### src/rtl/alu_muldiv_seq.sv
// alu_muldiv_seq: registered ALU with an iterative multiply/divide datapath.
// Single-cycle ops finish one cycle after start. mul/mulhu/div/divu/rem/remu
// take one shift-add or restoring-subtract step per cycle in CALC.
module alu_muldiv_seq #(
  parameter int WIDTH = 32
) (
  input  logic             clk,
  input  logic             reset,
  input  logic             start,
  input  logic [3:0]       alu_control,
  input  logic [WIDTH-1:0] a,
  input  logic [WIDTH-1:0] b,
  output logic [WIDTH-1:0] result,
  output logic             zero,
  output logic             busy,
  output logic             done
);
  localparam int SHW = $clog2(WIDTH);

  typedef enum logic [1:0] {IDLE, CALC, DONE} state_t;

  state_t           state_q, state_d;
  logic [SHW-1:0]   count_q, count_d;
  logic [3:0]       op_q, op_d;
  logic             qneg_q, qneg_d;
  logic             rneg_q, rneg_d;
  logic [WIDTH-1:0] result_q, result_d;
  logic             zero_q, zero_d;
  // hi/lo hold {product high, product low / multiplier} for mul and
  // {partial remainder, dividend-shifting-into-quotient} for div.
  logic [WIDTH-1:0] hi_q, hi_d;
  logic [WIDTH-1:0] lo_q, lo_d;
  logic [WIDTH-1:0] dvs_q, dvs_d;

  logic signed [WIDTH-1:0] a_s, b_s;
  logic [SHW-1:0]          shamt;
  logic [WIDTH-1:0]        alu_res;
  logic [WIDTH:0]          mul_sum, rem_sh, diff;
  logic [WIDTH-1:0]        step_hi, step_lo, fin;
  logic                    is_mul;

  // Two's-complement negate when n is set; used for magnitudes and sign fix-up.
  function automatic logic [WIDTH-1:0] cond_neg(input logic [WIDTH-1:0] v, input logic n);
    return n ? (~v + {{(WIDTH-1){1'b0}}, 1'b1}) : v;
  endfunction

  assign a_s   = a;
  assign b_s   = b;
  assign shamt = b[SHW-1:0];

  // Single-cycle op results, computed straight from the live operands.
  always_comb begin
    alu_res = '0;
    case (alu_control)
      4'd0:    alu_res = a + b;
      4'd1:    alu_res = a - b;
      4'd2:    alu_res = a & b;
      4'd3:    alu_res = a | b;
      4'd4:    alu_res = a ^ b;
      4'd5:    alu_res = {{(WIDTH-1){1'b0}}, (a_s < b_s)};
      4'd6:    alu_res = a << shamt;
      4'd7:    alu_res = a >> shamt;
      4'd8:    alu_res = $unsigned(a_s >>> shamt);
      4'd9:    alu_res = {{(WIDTH-1){1'b0}}, (a < b)};
      default: alu_res = '0;
    endcase
  end

  // One iteration of the multiply or divide datapath, plus the final result
  // selection used on the last iteration.
  always_comb begin
    is_mul  = (op_q[3:1] == 3'b101);
    mul_sum = {1'b0, hi_q} + (lo_q[0] ? {1'b0, dvs_q} : {(WIDTH+1){1'b0}});
    rem_sh  = {hi_q, lo_q[WIDTH-1]};
    diff    = rem_sh - {1'b0, dvs_q};
    if (is_mul) begin
      step_hi = mul_sum[WIDTH:1];
      step_lo = {mul_sum[0], lo_q[WIDTH-1:1]};
    end else begin
      step_hi = diff[WIDTH] ? rem_sh[WIDTH-1:0] : diff[WIDTH-1:0];
      step_lo = {lo_q[WIDTH-2:0], ~diff[WIDTH]};
    end
    case (op_q)
      4'd10:   fin = step_lo;
      4'd11:   fin = step_hi;
      4'd12:   fin = cond_neg(step_lo, qneg_q);
      4'd13:   fin = step_lo;
      4'd14:   fin = cond_neg(step_hi, rneg_q);
      default: fin = step_hi;
    endcase
  end

  // FSM next state, operand capture and result registration.
  always_comb begin
    state_d  = state_q;
    count_d  = count_q;
    op_d     = op_q;
    qneg_d   = qneg_q;
    rneg_d   = rneg_q;
    result_d = result_q;
    zero_d   = zero_q;
    hi_d     = hi_q;
    lo_d     = lo_q;
    dvs_d    = dvs_q;
    case (state_q)
      IDLE: begin
        if (start) begin
          if (alu_control < 4'd10) begin
            result_d = alu_res;
            zero_d   = (alu_res == '0);
            state_d  = DONE;
          end else if ((alu_control[3:2] == 2'b11) && (b == '0)) begin
            // Divide by zero: quotient all ones, remainder is the dividend.
            result_d = alu_control[1] ? a : '1;
            zero_d   = alu_control[1] ? (a == '0) : 1'b0;
            state_d  = DONE;
          end else begin
            op_d    = alu_control;
            count_d = '0;
            state_d = CALC;
            hi_d    = '0;
            if (alu_control[3:1] == 3'b101) begin
              lo_d  = b;
              dvs_d = a;
            end else begin
              // Signed div/rem run on magnitudes; signs are re-applied at the end.
              lo_d   = cond_neg(a, ~alu_control[0] & a[WIDTH-1]);
              dvs_d  = cond_neg(b, ~alu_control[0] & b[WIDTH-1]);
              qneg_d = ~alu_control[0] & (a[WIDTH-1] ^ b[WIDTH-1]);
              rneg_d = ~alu_control[0] & a[WIDTH-1];
            end
          end
        end
      end
      CALC: begin
        hi_d    = step_hi;
        lo_d    = step_lo;
        count_d = count_q + 1'b1;
        if (count_q == SHW'(WIDTH-1)) begin
          result_d = fin;
          zero_d   = (fin == '0);
          state_d  = DONE;
        end
      end
      default: state_d = IDLE;
    endcase
  end

  // Control and visible result registers; reset aborts any op in flight.
  always_ff @(posedge clk) begin
    if (reset) begin
      state_q  <= IDLE;
      count_q  <= '0;
      op_q     <= 4'd0;
      qneg_q   <= 1'b0;
      rneg_q   <= 1'b0;
      result_q <= '0;
      zero_q   <= 1'b1;
    end else begin
      state_q  <= state_d;
      count_q  <= count_d;
      op_q     <= op_d;
      qneg_q   <= qneg_d;
      rneg_q   <= rneg_d;
      result_q <= result_d;
      zero_q   <= zero_d;
    end
  end

  // Iterative datapath registers; contents are don't-care outside CALC.
  always_ff @(posedge clk) begin
    hi_q  <= hi_d;
    lo_q  <= lo_d;
    dvs_q <= dvs_d;
  end

  assign result = result_q;
  assign zero   = zero_q;
  assign busy   = (state_q != IDLE);
  assign done   = (state_q == DONE);

endmodule
### config.mk
export PLATFORM = ihp-sg13g2
export DESIGN_NAME = alu_muldiv_seq
export DESIGN_NICKNAME = d
export VERILOG_FILES = /design/src/rtl/alu_muldiv_seq.sv
export SDC_FILE = /design/constraint.sdc
export NUM_CORES = 1
export LEC_CHECK = 0
export BUFFER_PORTS_ARGS = -buffer_cell sg13g2_buf_2
export CORE_MARGIN = 24
export CORE_UTILIZATION = 43
export CTS_CLUSTER_SIZE = 7
export DETAILED_ROUTE_END_ITERATION = 8
export PLACE_DENSITY_LB_ADDON = 0.15
export SLEW_MARGIN = 20
export SYNTH_ARGS = -nofsm -noshare
export SYNTH_HDL_FRONTEND = slang
export SYNTH_SLANG_ARGS = --single-unit
### constraint.sdc
create_clock -name clk -period 5.2 [get_ports clk]
set_input_delay 0 -clock clk [delete_from_list [all_inputs] [get_ports clk]]
set_output_delay 0 -clock clk [all_outputs]
set_load 0.02 [all_outputs]
### ihp-sg13g2_excerpts/config.mk
# Excerpt of ihp-sg13g2/config.mk
# A value set with ?= is a default, which the design's own settings replace.
export DONT_USE_CELLS += \
sg13g2_lgcp_1 \
sg13g2_sighold \
sg13g2_slgcp_1 \
sg13g2_dfrbp_2
export IO_PLACER_V ?= Metal2
export IO_PLACER_H ?= Metal3
export CORE_MARGIN ?= 17.5
export PLACE_DENSITY ?= 0.65
export MIN_ROUTING_LAYER    ?= Metal2
export MAX_ROUTING_LAYER    ?= Metal5
### ihp-sg13g2_excerpts/tech.lef
# Excerpt of ihp-sg13g2/lef/sg13g2_tech.lef
LAYER Metal2
  TYPE ROUTING ;
  DIRECTION VERTICAL ;
  PITCH 0.48 ;
  WIDTH 0.20 ;
END Metal2
LAYER Metal3
  TYPE ROUTING ;
  DIRECTION HORIZONTAL ;
  PITCH 0.42 ;
  WIDTH 0.20 ;
END Metal3
LAYER Metal4
  TYPE ROUTING ;
  DIRECTION VERTICAL ;
  PITCH 0.48 ;
  WIDTH 0.20 ;
END Metal4
LAYER Metal5
  TYPE ROUTING ;
  DIRECTION HORIZONTAL ;
  PITCH 0.42 ;
  WIDTH 0.20 ;
END Metal5
# Excerpt of ihp-sg13g2/lef/sg13g2_stdcell.lef
SITE CoreSite
  CLASS CORE ;
  SIZE 0.48 BY 3.78 ;
END CoreSite
### ihp-sg13g2_excerpts/setRC.tcl
# Excerpt of ihp-sg13g2/setRC.tcl
# Resistance in kohm and capacitance in pF, per um of wire. Final timing uses extracted values instead.
set_layer_rc -layer Metal2 -resistance 2.53519E-03 -capacitance 1.69121E-04
set_layer_rc -layer Metal3 -resistance 1.54329E-03 -capacitance 1.82832E-04
set_layer_rc -layer Metal4 -resistance 6.31424E-04 -capacitance 1.66454E-04
set_layer_rc -layer Metal5 -resistance 6.84051E-04 -capacitance 8.57431E-05
set_wire_rc -signal -resistance 2.07259E-03 -capacitance 1.73072E-04
set_wire_rc -clock -resistance 2.48603E-03 -capacitance 1.44812E-04
### ihp-sg13g2_excerpts/cells.lib
/* Excerpt of the cell library that the flow read, with its values unchanged. Cells: for some kinds
   of gate, the type with the most total area after synthesis. It also covers part of the worst
   setup path after layout. Some of that path's arcs have their delay table, with only the index
   points near the path's slews and loads. Where several tables fit an arc's edges, the slowest sets
   its delay; tables that set no delay on this path are left out. Further tables are examples, with
   their first few index points only. Other cells, attributes and tables are omitted. */
/* ihp-sg13g2/lib/sg13g2_stdcell_typ_1p20V_25C.lib */
library (sg13g2_stdcell_typ_1p20V_25C) {
  delay_model : table_lookup;
  capacitive_load_unit (1,pf);
  leakage_power_unit : "1pW";
  time_unit : "1ns";
  voltage_unit : "1V";
  input_threshold_pct_fall : 50;
  input_threshold_pct_rise : 50;
  nom_temperature : 25;
  nom_voltage : 1.2;
  output_threshold_pct_fall : 50;
  output_threshold_pct_rise : 50;
  slew_lower_threshold_pct_fall : 20;
  slew_lower_threshold_pct_rise : 20;
  slew_upper_threshold_pct_fall : 80;
  slew_upper_threshold_pct_rise : 80;
  operating_conditions (sg13g2_stdcell_typ_1p20V_25C) {
    process : 1;
    temperature : 25;
    voltage : 1.2;
  }
  power_lut_template (POWER_7x7ds1) {
    variable_1 : input_transition_time;
    variable_2 : total_output_net_capacitance;
  }
  lu_table_template (TIMING_DELAY_7x7ds1) {
    variable_1 : input_net_transition;
    variable_2 : total_output_net_capacitance;
  }
  power_lut_template (passive_POWER_7x1ds1) {
    variable_1 : input_transition_time;
  }
  cell (sg13g2_a21oi_1) {
    area : 9.072;
    cell_leakage_power : 114.477;
    pin (Y) {
      direction : "output";
      function : "!((A1*A2)+B1)";
    }
    pin (A1) {
      direction : "input";
      capacitance : 0.00301392;
    }
    pin (A2) {
      direction : "input";
      capacitance : 0.00304949;
    }
    pin (B1) {
      direction : "input";
      capacitance : 0.00287829;
    }
  }
  cell (sg13g2_a221oi_1) {
    area : 14.5152;
    pin (Y) {
      direction : "output";
      function : "!((A1*A2)+(B1*B2)+C1)";
      timing () {
        related_pin : "B2";
        timing_sense : negative_unate;
        timing_type : combinational;
        when : "(A1 * !A2 * B1 * !C1)";
        cell_rise (TIMING_DELAY_7x7ds1) {
          index_1 ("0.0966, 0.174");
          index_2 ("0.001, 0.0234, 0.039");
          values ( \
            "0.136267, 0.33759, 0.475176", \
            "0.157489, 0.364341, 0.502094" \
          );
        }
      }
    }
    pin (A1) {
      direction : "input";
      capacitance : 0.00296655;
    }
    pin (A2) {
      direction : "input";
      capacitance : 0.00300247;
    }
    pin (B1) {
      direction : "input";
      capacitance : 0.00292453;
    }
    pin (B2) {
      direction : "input";
      capacitance : 0.00302059;
    }
    pin (C1) {
      direction : "input";
      capacitance : 0.0028559;
    }
  }
  cell (sg13g2_and4_1) {
    area : 14.5152;
    pin (X) {
      direction : "output";
      function : "(A*B*C*D)";
      timing () {
        related_pin : "C";
        timing_sense : positive_unate;
        timing_type : combinational;
        cell_rise (TIMING_DELAY_7x7ds1) {
          index_1 ("0.3294, 0.6408");
          index_2 ("0.001, 0.0234");
          values ( \
            "0.219531, 0.307341", \
            "0.270197, 0.363509" \
          );
        }
      }
    }
    pin (A) {
      direction : "input";
      capacitance : 0.00236977;
    }
    pin (B) {
      direction : "input";
      capacitance : 0.00249579;
    }
    pin (C) {
      direction : "input";
      capacitance : 0.00249119;
    }
    pin (D) {
      direction : "input";
      capacitance : 0.00249915;
    }
  }
  cell (sg13g2_dfrbpq_1) {
    area : 48.9888;
    cell_leakage_power : 510.516;
    pin (Q) {
      direction : "output";
      function : "IQ";
      timing () {
        related_pin : "CLK";
        timing_sense : non_unate;
        timing_type : rising_edge;
        cell_fall (TIMING_DELAY_7x7ds1) {
          index_1 ("0.0186, 0.0966");
          index_2 ("0.001, 0.0234, 0.039");
          values ( \
            "0.154285, 0.209118, 0.243731", \
            "0.191894, 0.246853, 0.281603" \
          );
        }
      }
    }
    pin (CLK) {
      direction : "input";
      capacitance : 0.00276968;
      internal_power () {
        rise_power (passive_POWER_7x1ds1) {
          index_1 ("0.0186, 0.0966, 0.174");
          values ( \
            "0.0110468, 0.0106605, 0.0106869" \
          );
        }
      }
    }
    pin (D) {
      direction : "input";
      capacitance : 0.00141962;
    }
    pin (RESET_B) {
      direction : "input";
      capacitance : 0.00508666;
    }
    ff (IQ,IQN) {
      clear : "RESET_B'";
      clocked_on : "CLK";
      next_state : "D";
    }
  }
  cell (sg13g2_mux2_1) {
    area : 18.144;
    pin (X) {
      direction : "output";
      function : "(!S*A0)+(S*A1)";
      timing () {
        related_pin : "S";
        timing_sense : negative_unate;
        timing_type : combinational;
        when : "(A0 * !A1)";
        cell_fall (TIMING_DELAY_7x7ds1) {
          index_1 ("0.0966, 0.174");
          index_2 ("0.001, 0.0234, 0.039");
          values ( \
            "0.171992, 0.237997, 0.274246", \
            "0.193266, 0.259153, 0.295551" \
          );
        }
      }
    }
    pin (A0) {
      direction : "input";
      capacitance : 0.00278055;
    }
    pin (A1) {
      direction : "input";
      capacitance : 0.00288461;
    }
    pin (S) {
      direction : "input";
      capacitance : 0.00505031;
    }
  }
  cell (sg13g2_nand2_1) {
    area : 7.2576;
    cell_leakage_power : 81.2456;
    pin (Y) {
      direction : "output";
      function : "!(A*B)";
    }
    pin (A) {
      direction : "input";
      capacitance : 0.00288593;
    }
    pin (B) {
      direction : "input";
      capacitance : 0.00297812;
    }
  }
  cell (sg13g2_nand2b_1) {
    area : 9.072;
    pin (Y) {
      direction : "output";
      function : "!(!A_N*B)";
      timing () {
        related_pin : "A_N";
        timing_sense : positive_unate;
        timing_type : combinational;
        cell_fall (TIMING_DELAY_7x7ds1) {
          index_1 ("0.0966, 0.174, 0.3294");
          index_2 ("0.0234, 0.039");
          values ( \
            "0.191487, 0.25572", \
            "0.211766, 0.276001", \
            "0.240671, 0.305152" \
          );
        }
      }
    }
    pin (A_N) {
      direction : "input";
      capacitance : 0.00224218;
    }
    pin (B) {
      direction : "input";
      capacitance : 0.00302537;
    }
  }
  cell (sg13g2_nor4_2) {
    area : 21.7728;
    pin (Y) {
      direction : "output";
      function : "!(A+B+C+D)";
      timing () {
        related_pin : "C";
        timing_sense : negative_unate;
        timing_type : combinational;
        cell_fall (TIMING_DELAY_7x7ds1) {
          index_1 ("0.174, 0.3294");
          index_2 ("0.001, 0.0468");
          values ( \
            "0.0725338, 0.163737", \
            "0.0937531, 0.218597" \
          );
        }
      }
    }
    pin (A) {
      direction : "input";
      capacitance : 0.00575888;
    }
    pin (B) {
      direction : "input";
      capacitance : 0.00571716;
    }
    pin (C) {
      direction : "input";
      capacitance : 0.00567206;
    }
    pin (D) {
      direction : "input";
      capacitance : 0.00553397;
    }
  }
  cell (sg13g2_o21ai_1) {
    area : 9.072;
    cell_leakage_power : 126.64;
    pin (Y) {
      direction : "output";
      function : "!((A1+A2)*B1)";
      internal_power () {
        related_pin : "B1";
        rise_power (POWER_7x7ds1) {
          index_1 ("0.0186, 0.0966");
          index_2 ("0.001, 0.0234, 0.039");
          values ( \
            "0.00172614, 0.00224959, 0.00224182", \
            "0.00156982, 0.00200902, 0.00204874" \
          );
        }
      }
    }
    pin (A1) {
      direction : "input";
      capacitance : 0.00337155;
    }
    pin (A2) {
      direction : "input";
      capacitance : 0.0033406;
    }
    pin (B1) {
      direction : "input";
      capacitance : 0.00320963;
    }
  }
}
Use of the excerpt's cells after synthesis
{ "synth_cell_usage": {"columns": ["cell_type", "count", "total_area_um2"], "rows": [
  ["dfrbpq_1", 142, 6956.4],
  ["o21ai_1", 442, 4009.8],
  ["nand2_1", 477, 3461.9],
  ["a21oi_1", 367, 3329.4],
  ["mux2_1", 121, 2195.4],
  ["a221oi_1", 132, 1916.0],
  ["nand2b_1", 84, 762.0],
  ["and4_1", 30, 435.5],
  ["nor4_2", 14, 304.8],
  ["other types (32)", 2378, 23864.6],
  ["total", 4187, 47235.9]
]} }

Cell delays on the worst setup path of the routed design
Loads are pin plus wire capacitance. Wire resistance can move a delay away from a plain table lookup.
{ "layout_launch": {"kind": "register to register", "launch_clock_arrival_ns": 0.2862} }
{ "layout_arcs": {"columns": ["cell_type", "pins", "edge_in_out", "wire_delay_in_ns", "input_slew_ns", "fanout", "load_cap_pF", "arc_delay_ns"], "rows": [
  ["dfrbpq_1", "CLK -> Q", "rise -> fall", 0.0000, 0.0203, 8, 0.0370, 0.2398],
  ["nand2b_1", "A_N -> Y", "fall -> fall", 0.0004, 0.1184, 5, 0.0250, 0.2034],
  ["a221oi_1", "B2 -> Y", "fall -> rise", 0.0005, 0.1588, 2, 0.0114, 0.2491],
  ["nor4_2", "C -> Y", "rise -> fall", 0.0002, 0.2090, 2, 0.0077, 0.0917],
  ["a221oi_1", "A2 -> Y", "fall -> rise", 0.0000, 0.0595, 5, 0.0269, 0.3654],
  ["nand2b_2", "A_N -> Y", "rise -> rise", 0.0006, 0.3876, 3, 0.0114, 0.1996],
  ["nand4_1", "A -> Y", "rise -> fall", 0.0001, 0.0526, 7, 0.0352, 0.3432],
  ["nand3_1", "B -> Y", "fall -> rise", 0.0006, 0.4141, 4, 0.0158, 0.1969],
  ["and3_2", "C -> X", "rise -> rise", 0.0002, 0.1548, 7, 0.0420, 0.2522],
  ["mux2_1", "S -> X", "rise -> fall", 0.0012, 0.1127, 1, 0.0031, 0.1827],
  ["a221oi_1", "C1 -> Y", "fall -> rise", 0.0000, 0.0358, 7, 0.0366, 0.3309],
  ["and4_1", "C -> X", "rise -> rise", 0.0011, 0.5049, 4, 0.0229, 0.3367],
  ["nand4_1", "C -> Y", "rise -> fall", 0.0005, 0.1195, 3, 0.0218, 0.2810],
  ["mux2_1", "S -> X", "fall -> rise", 0.0002, 0.2879, 1, 0.0086, 0.2146],
  ["o21ai_1", "A2 -> Y", "rise -> fall", 0.0001, 0.0522, 2, 0.0197, 0.1321],
  ["nor4_1", "C -> Y", "fall -> rise", 0.0004, 0.1517, 1, 0.0162, 0.3196],
  ["nand4_1", "A -> Y", "rise -> fall", 0.0004, 0.3222, 1, 0.0195, 0.3191],
  ["nor4_2", "B -> Y", "fall -> rise", 0.0006, 0.2828, 1, 0.0062, 0.1973],
  ["a21oi_1", "A1 -> Y", "rise -> fall", 0.0001, 0.1319, 1, 0.0055, 0.1002],
  ["a22oi_1", "A2 -> Y", "fall -> rise", 0.0001, 0.0688, 1, 0.0022, 0.0878]
]} }
{ "layout_capture": {"arrival_time_ns": 4.9370, "required_ns": 5.3749, "slack_ns": 0.4379} }

==> results by group <==
Power and ir drop
  • VDD IR max: just over 6 mV
  • Leakage: 3870 nW
  • Pwr dens: between 150 and 200 mW/mm^2

Clock network
  • Total clock sinks: 142
  • CTS tree: done
  • Htree depth: 5
  • Clock Path Buffers: 3
  • Total CTS buffers: 49
  • Clock latency on the worst-skew pair: about 0.31 ns
  • Setup bufs post-CTS: 0
  • Clock transition at path regs: 0.02 ns
  • Clock root cell: buf_16

Floorplanning
  • Starting Density: 0.434
  • Tapcell Cnt: 0
  • Die Y: 379 um
  • Die outline width: 379 um
  • Full die area: about 0.14 sq mm
  • Rows: just under 90
  • # IOs: 106
  • Core box area: 0.109 sq mm

Route
  • Post-DR vias/cell: between 7 and 8
  • Post-DRT Antenna Nets: 0
  • DRT iter0 DRCs: 2319
  • Drt pass-1 iters: 5
  • Metal4 routed WL: 12.8 mm
  • Metal2 WL: 70.0 mm
  • Highest routed layer: Metal5
  • Routed via count: ~31000
  • Routed WL: 147 mm
  • DRC: 0
  • Metal3 wire length: ~64 mm
  • WL/cell: 34.1 um

Status
  • Status: finished with violations
  • Violated checks: max-fanout violations

GRT
  • Largest net degree at the start of global routing: 17
  • First-pass GRT wire length: 216 mm
  • Total gr overflow: 0
  • Vias in the first global route: a little under 30000
  • All-Layer GR Usage: 0.130
  • Initial antenna violation count: 0

Logic synthesis
  • Synth Cell Area: 0.0472 sq mm
  • XOR/XNOR Fraction of Synth Area: 0.0655
  • Simple logic cell fraction of the synthesized area: 0.318
  • Yosys Warn Count: 1
  • Register bit count reported by yosys: about 140
  • Main combinational cell family by area after synthesis: simple AND/OR/NAND/NOR gates
  • Mux contribution to synthesized area: 0.0840
  • Register area share after synthesis: 0.147
  • Gate Count Post-Synth: between 4000 and 5000
  • Compound-Gate Fraction of Synth Area: 0.254
  • Post-synth cell types: 41
  • Syn avg cell area: between 10 and 15 sq um

STA
  • Max Clk Rate: 210 MHz
  • Final setup viols: 0
  • Fin Clk Skew: 0.0213 ns
  • Worst slew pin tran: 0.782 ns
  • PnR worst setup slack: about 0.44 ns
  • Max-fanout violation count: 1
  • Post-layout min period: 4.76 ns
  • RSZ-0062 raised after global routing: false
  • TNS Setup: 0 ns
  • Slew HR: 0.688
  • Slew Viols, Final: 0
  • Hold slack: about 0.07 ns
  • Endpoints failing hold: 0
  • Final Cycle Share: 0.916

Finish
  • Design Area, Final: ~0.049 sq mm
  • Layout cell share with drive strength beyond 1: 0.0444
  • P&R area growth vs syn: 4.48%
  • Final Util: 0.453
  • Inserted Diodes: 0
  • # nets final: 4380

Critical path
  • Arr. time, crit path: just under 5 ns
  • R2r endpoint: zero
  • CP endpoint kind: flop
  • Worst r2r path cells: 19
  • Crit path from: lo_q[31]
  • Nature of the critical path startpoint: flop
  • Critical Path RT: around 5.4 ns
  • Reg-to-Reg Start: lo_q[31]
  • FF-to-FF setup slack: 0.44 ns
  • CP Class: flop to flop
  • Crit Path Max Fanout: 8

Placed design
  • Post-DP HPWL: around 120 mm
  • Dpl ws: between 0.5 and 0.6 ns
  • Area post-placement: around 0.047 sq mm
  • I/O Buffers: between 100 and 150
  • RePlAce Congestion: ~0.59

Min path
  • Hold endpoint: lo_q[18]
  • Hold path startpoint: b[18]
  • Hold depth: 5
  • Hold Path Class: input port to flop

Run
  • Max-cap violations: 0
synthesized netlist by cell type (all sizes together):
master | number | area share
a22oi | 150 | 0.034
or3 | 29 | 0.0078
dfrbpq | 142 | 0.15
nor2b | 58 | 0.011
a21o | 81 | 0.022
mux4 | 46 | 0.037
nand3b | 31 | 0.0083
nand4 | 44 | 0.010
tiehi | 1 | 0.00015
and3 | 38 | 0.010
xnor2 | 165 | 0.051
and4 | 30 | 0.0092
o21ai | 442 | 0.085
nor3 | 121 | 0.024
nor2 | 424 | 0.065
xor2 | 48 | 0.015
inv | 153 | 0.018
buf | 613 | 0.11
mux2 | 122 | 0.047
nor4 | 68 | 0.019
nand2b | 86 | 0.017
or4 | 28 | 0.0086
a221oi | 132 | 0.041
and2 | 76 | 0.015
nand2 | 478 | 0.074
nand3 | 157 | 0.030
a21oi | 372 | 0.072
or2 | 52 | 0.010
layout by cell type (no fill, tap or decap), types with 57 or more instances in the layout:
master      n
buf_2     108
xnor2_1   165
dfrbpq_1  142
nor3_1    118
a22oi_1   150
a21o_1     81
tiehi     142
and2_1     76
buf_1     434
a221oi_1  132
nand2b_1   84
nand2_1   477
o21ai_1   442
nor2_1    424
nand3_1   157
a21oi_1   367
inv_1     161
mux2_1    121
nor2b_1    57
metrics by stage:
stage	cells	power (mW)
detailed placement	4257	6.76
finish	4321	8.77
global route	4321	9.33
global placement	4257	6.75
CTS	4321	8.68
floorplan	4328	5.99
how the worst max path moves through the flow:
stage / to / cells after the start
finish: zero / 19
global route: zero / 20
floorplan: zero / 30
detailed placement: zero / 19
CTS: zero / 19
global placement: zero / 19
kinds of logic (layout without fill, tap and decap cells):
family,Yosys count,after routing
xor+xnor,213,213
buf+inv,766,759
other cells,1,142
flops,142,142
compound gates,1177,1177
simple gates,1720,1720
mux,168,168
layer usage:
layer,track usage,up-vias
Metal1,-,14771
Metal2,0.316,14521
Metal3,0.203,1493
Metal4,0.0118,29
Metal5,0,-
layout make-up:
cell class | instances | area (sq um)
tie | 142 | 1030
clock inverter | 14 | 76.2
inverter | 153 | 844
sequential | 142 | 6960
multi-input combinational | 3278 | 34100
clock buffer | 49 | 2220
timing repair buffer | 543 | 4150
fill | 7079 | 59600
state kept, by name (all words and copies together) (netlist names):
signal / cells
count_q: 5
dvs_q: 32
hi_q: 32
lo_q: 32
op_q: 4
qneg_q: 1
result: 32
rneg_q: 1
state_q: 2
zero: 1
where the power goes:
part,internal [mW],total [mW],switching [mW]
combinational,1.70,4.85,3.15
sequential,1.83,2.03,0.202
clock,1.37,1.89,0.519
what timing repair did:
action                                 CTS  global route
setup endpoints to repair                0             0
gates resized for setup                  0             0
endpoints found under the hold margin   13             0
hold buffers                             1             0
critical path, stage by stage (launching register included):
cell and delay, ns:
dfrbpq_1 0.24, nand2b_1 0.20, a221oi_1 0.25, nor4_2 0.09
a221oi_1 0.37, nand2b_2 0.20, nand4_1 0.34, nand3_1 0.20
and3_2 0.25, mux2_1 0.18, a221oi_1 0.33, and4_1 0.34
nand4_1 0.28, mux2_1 0.21, o21ai_1 0.13, nor4_1 0.32
nand4_1 0.32, nor4_2 0.20, a21oi_1 0.10, a22oi_1 0.09
(Power assumes the default switching activity.)
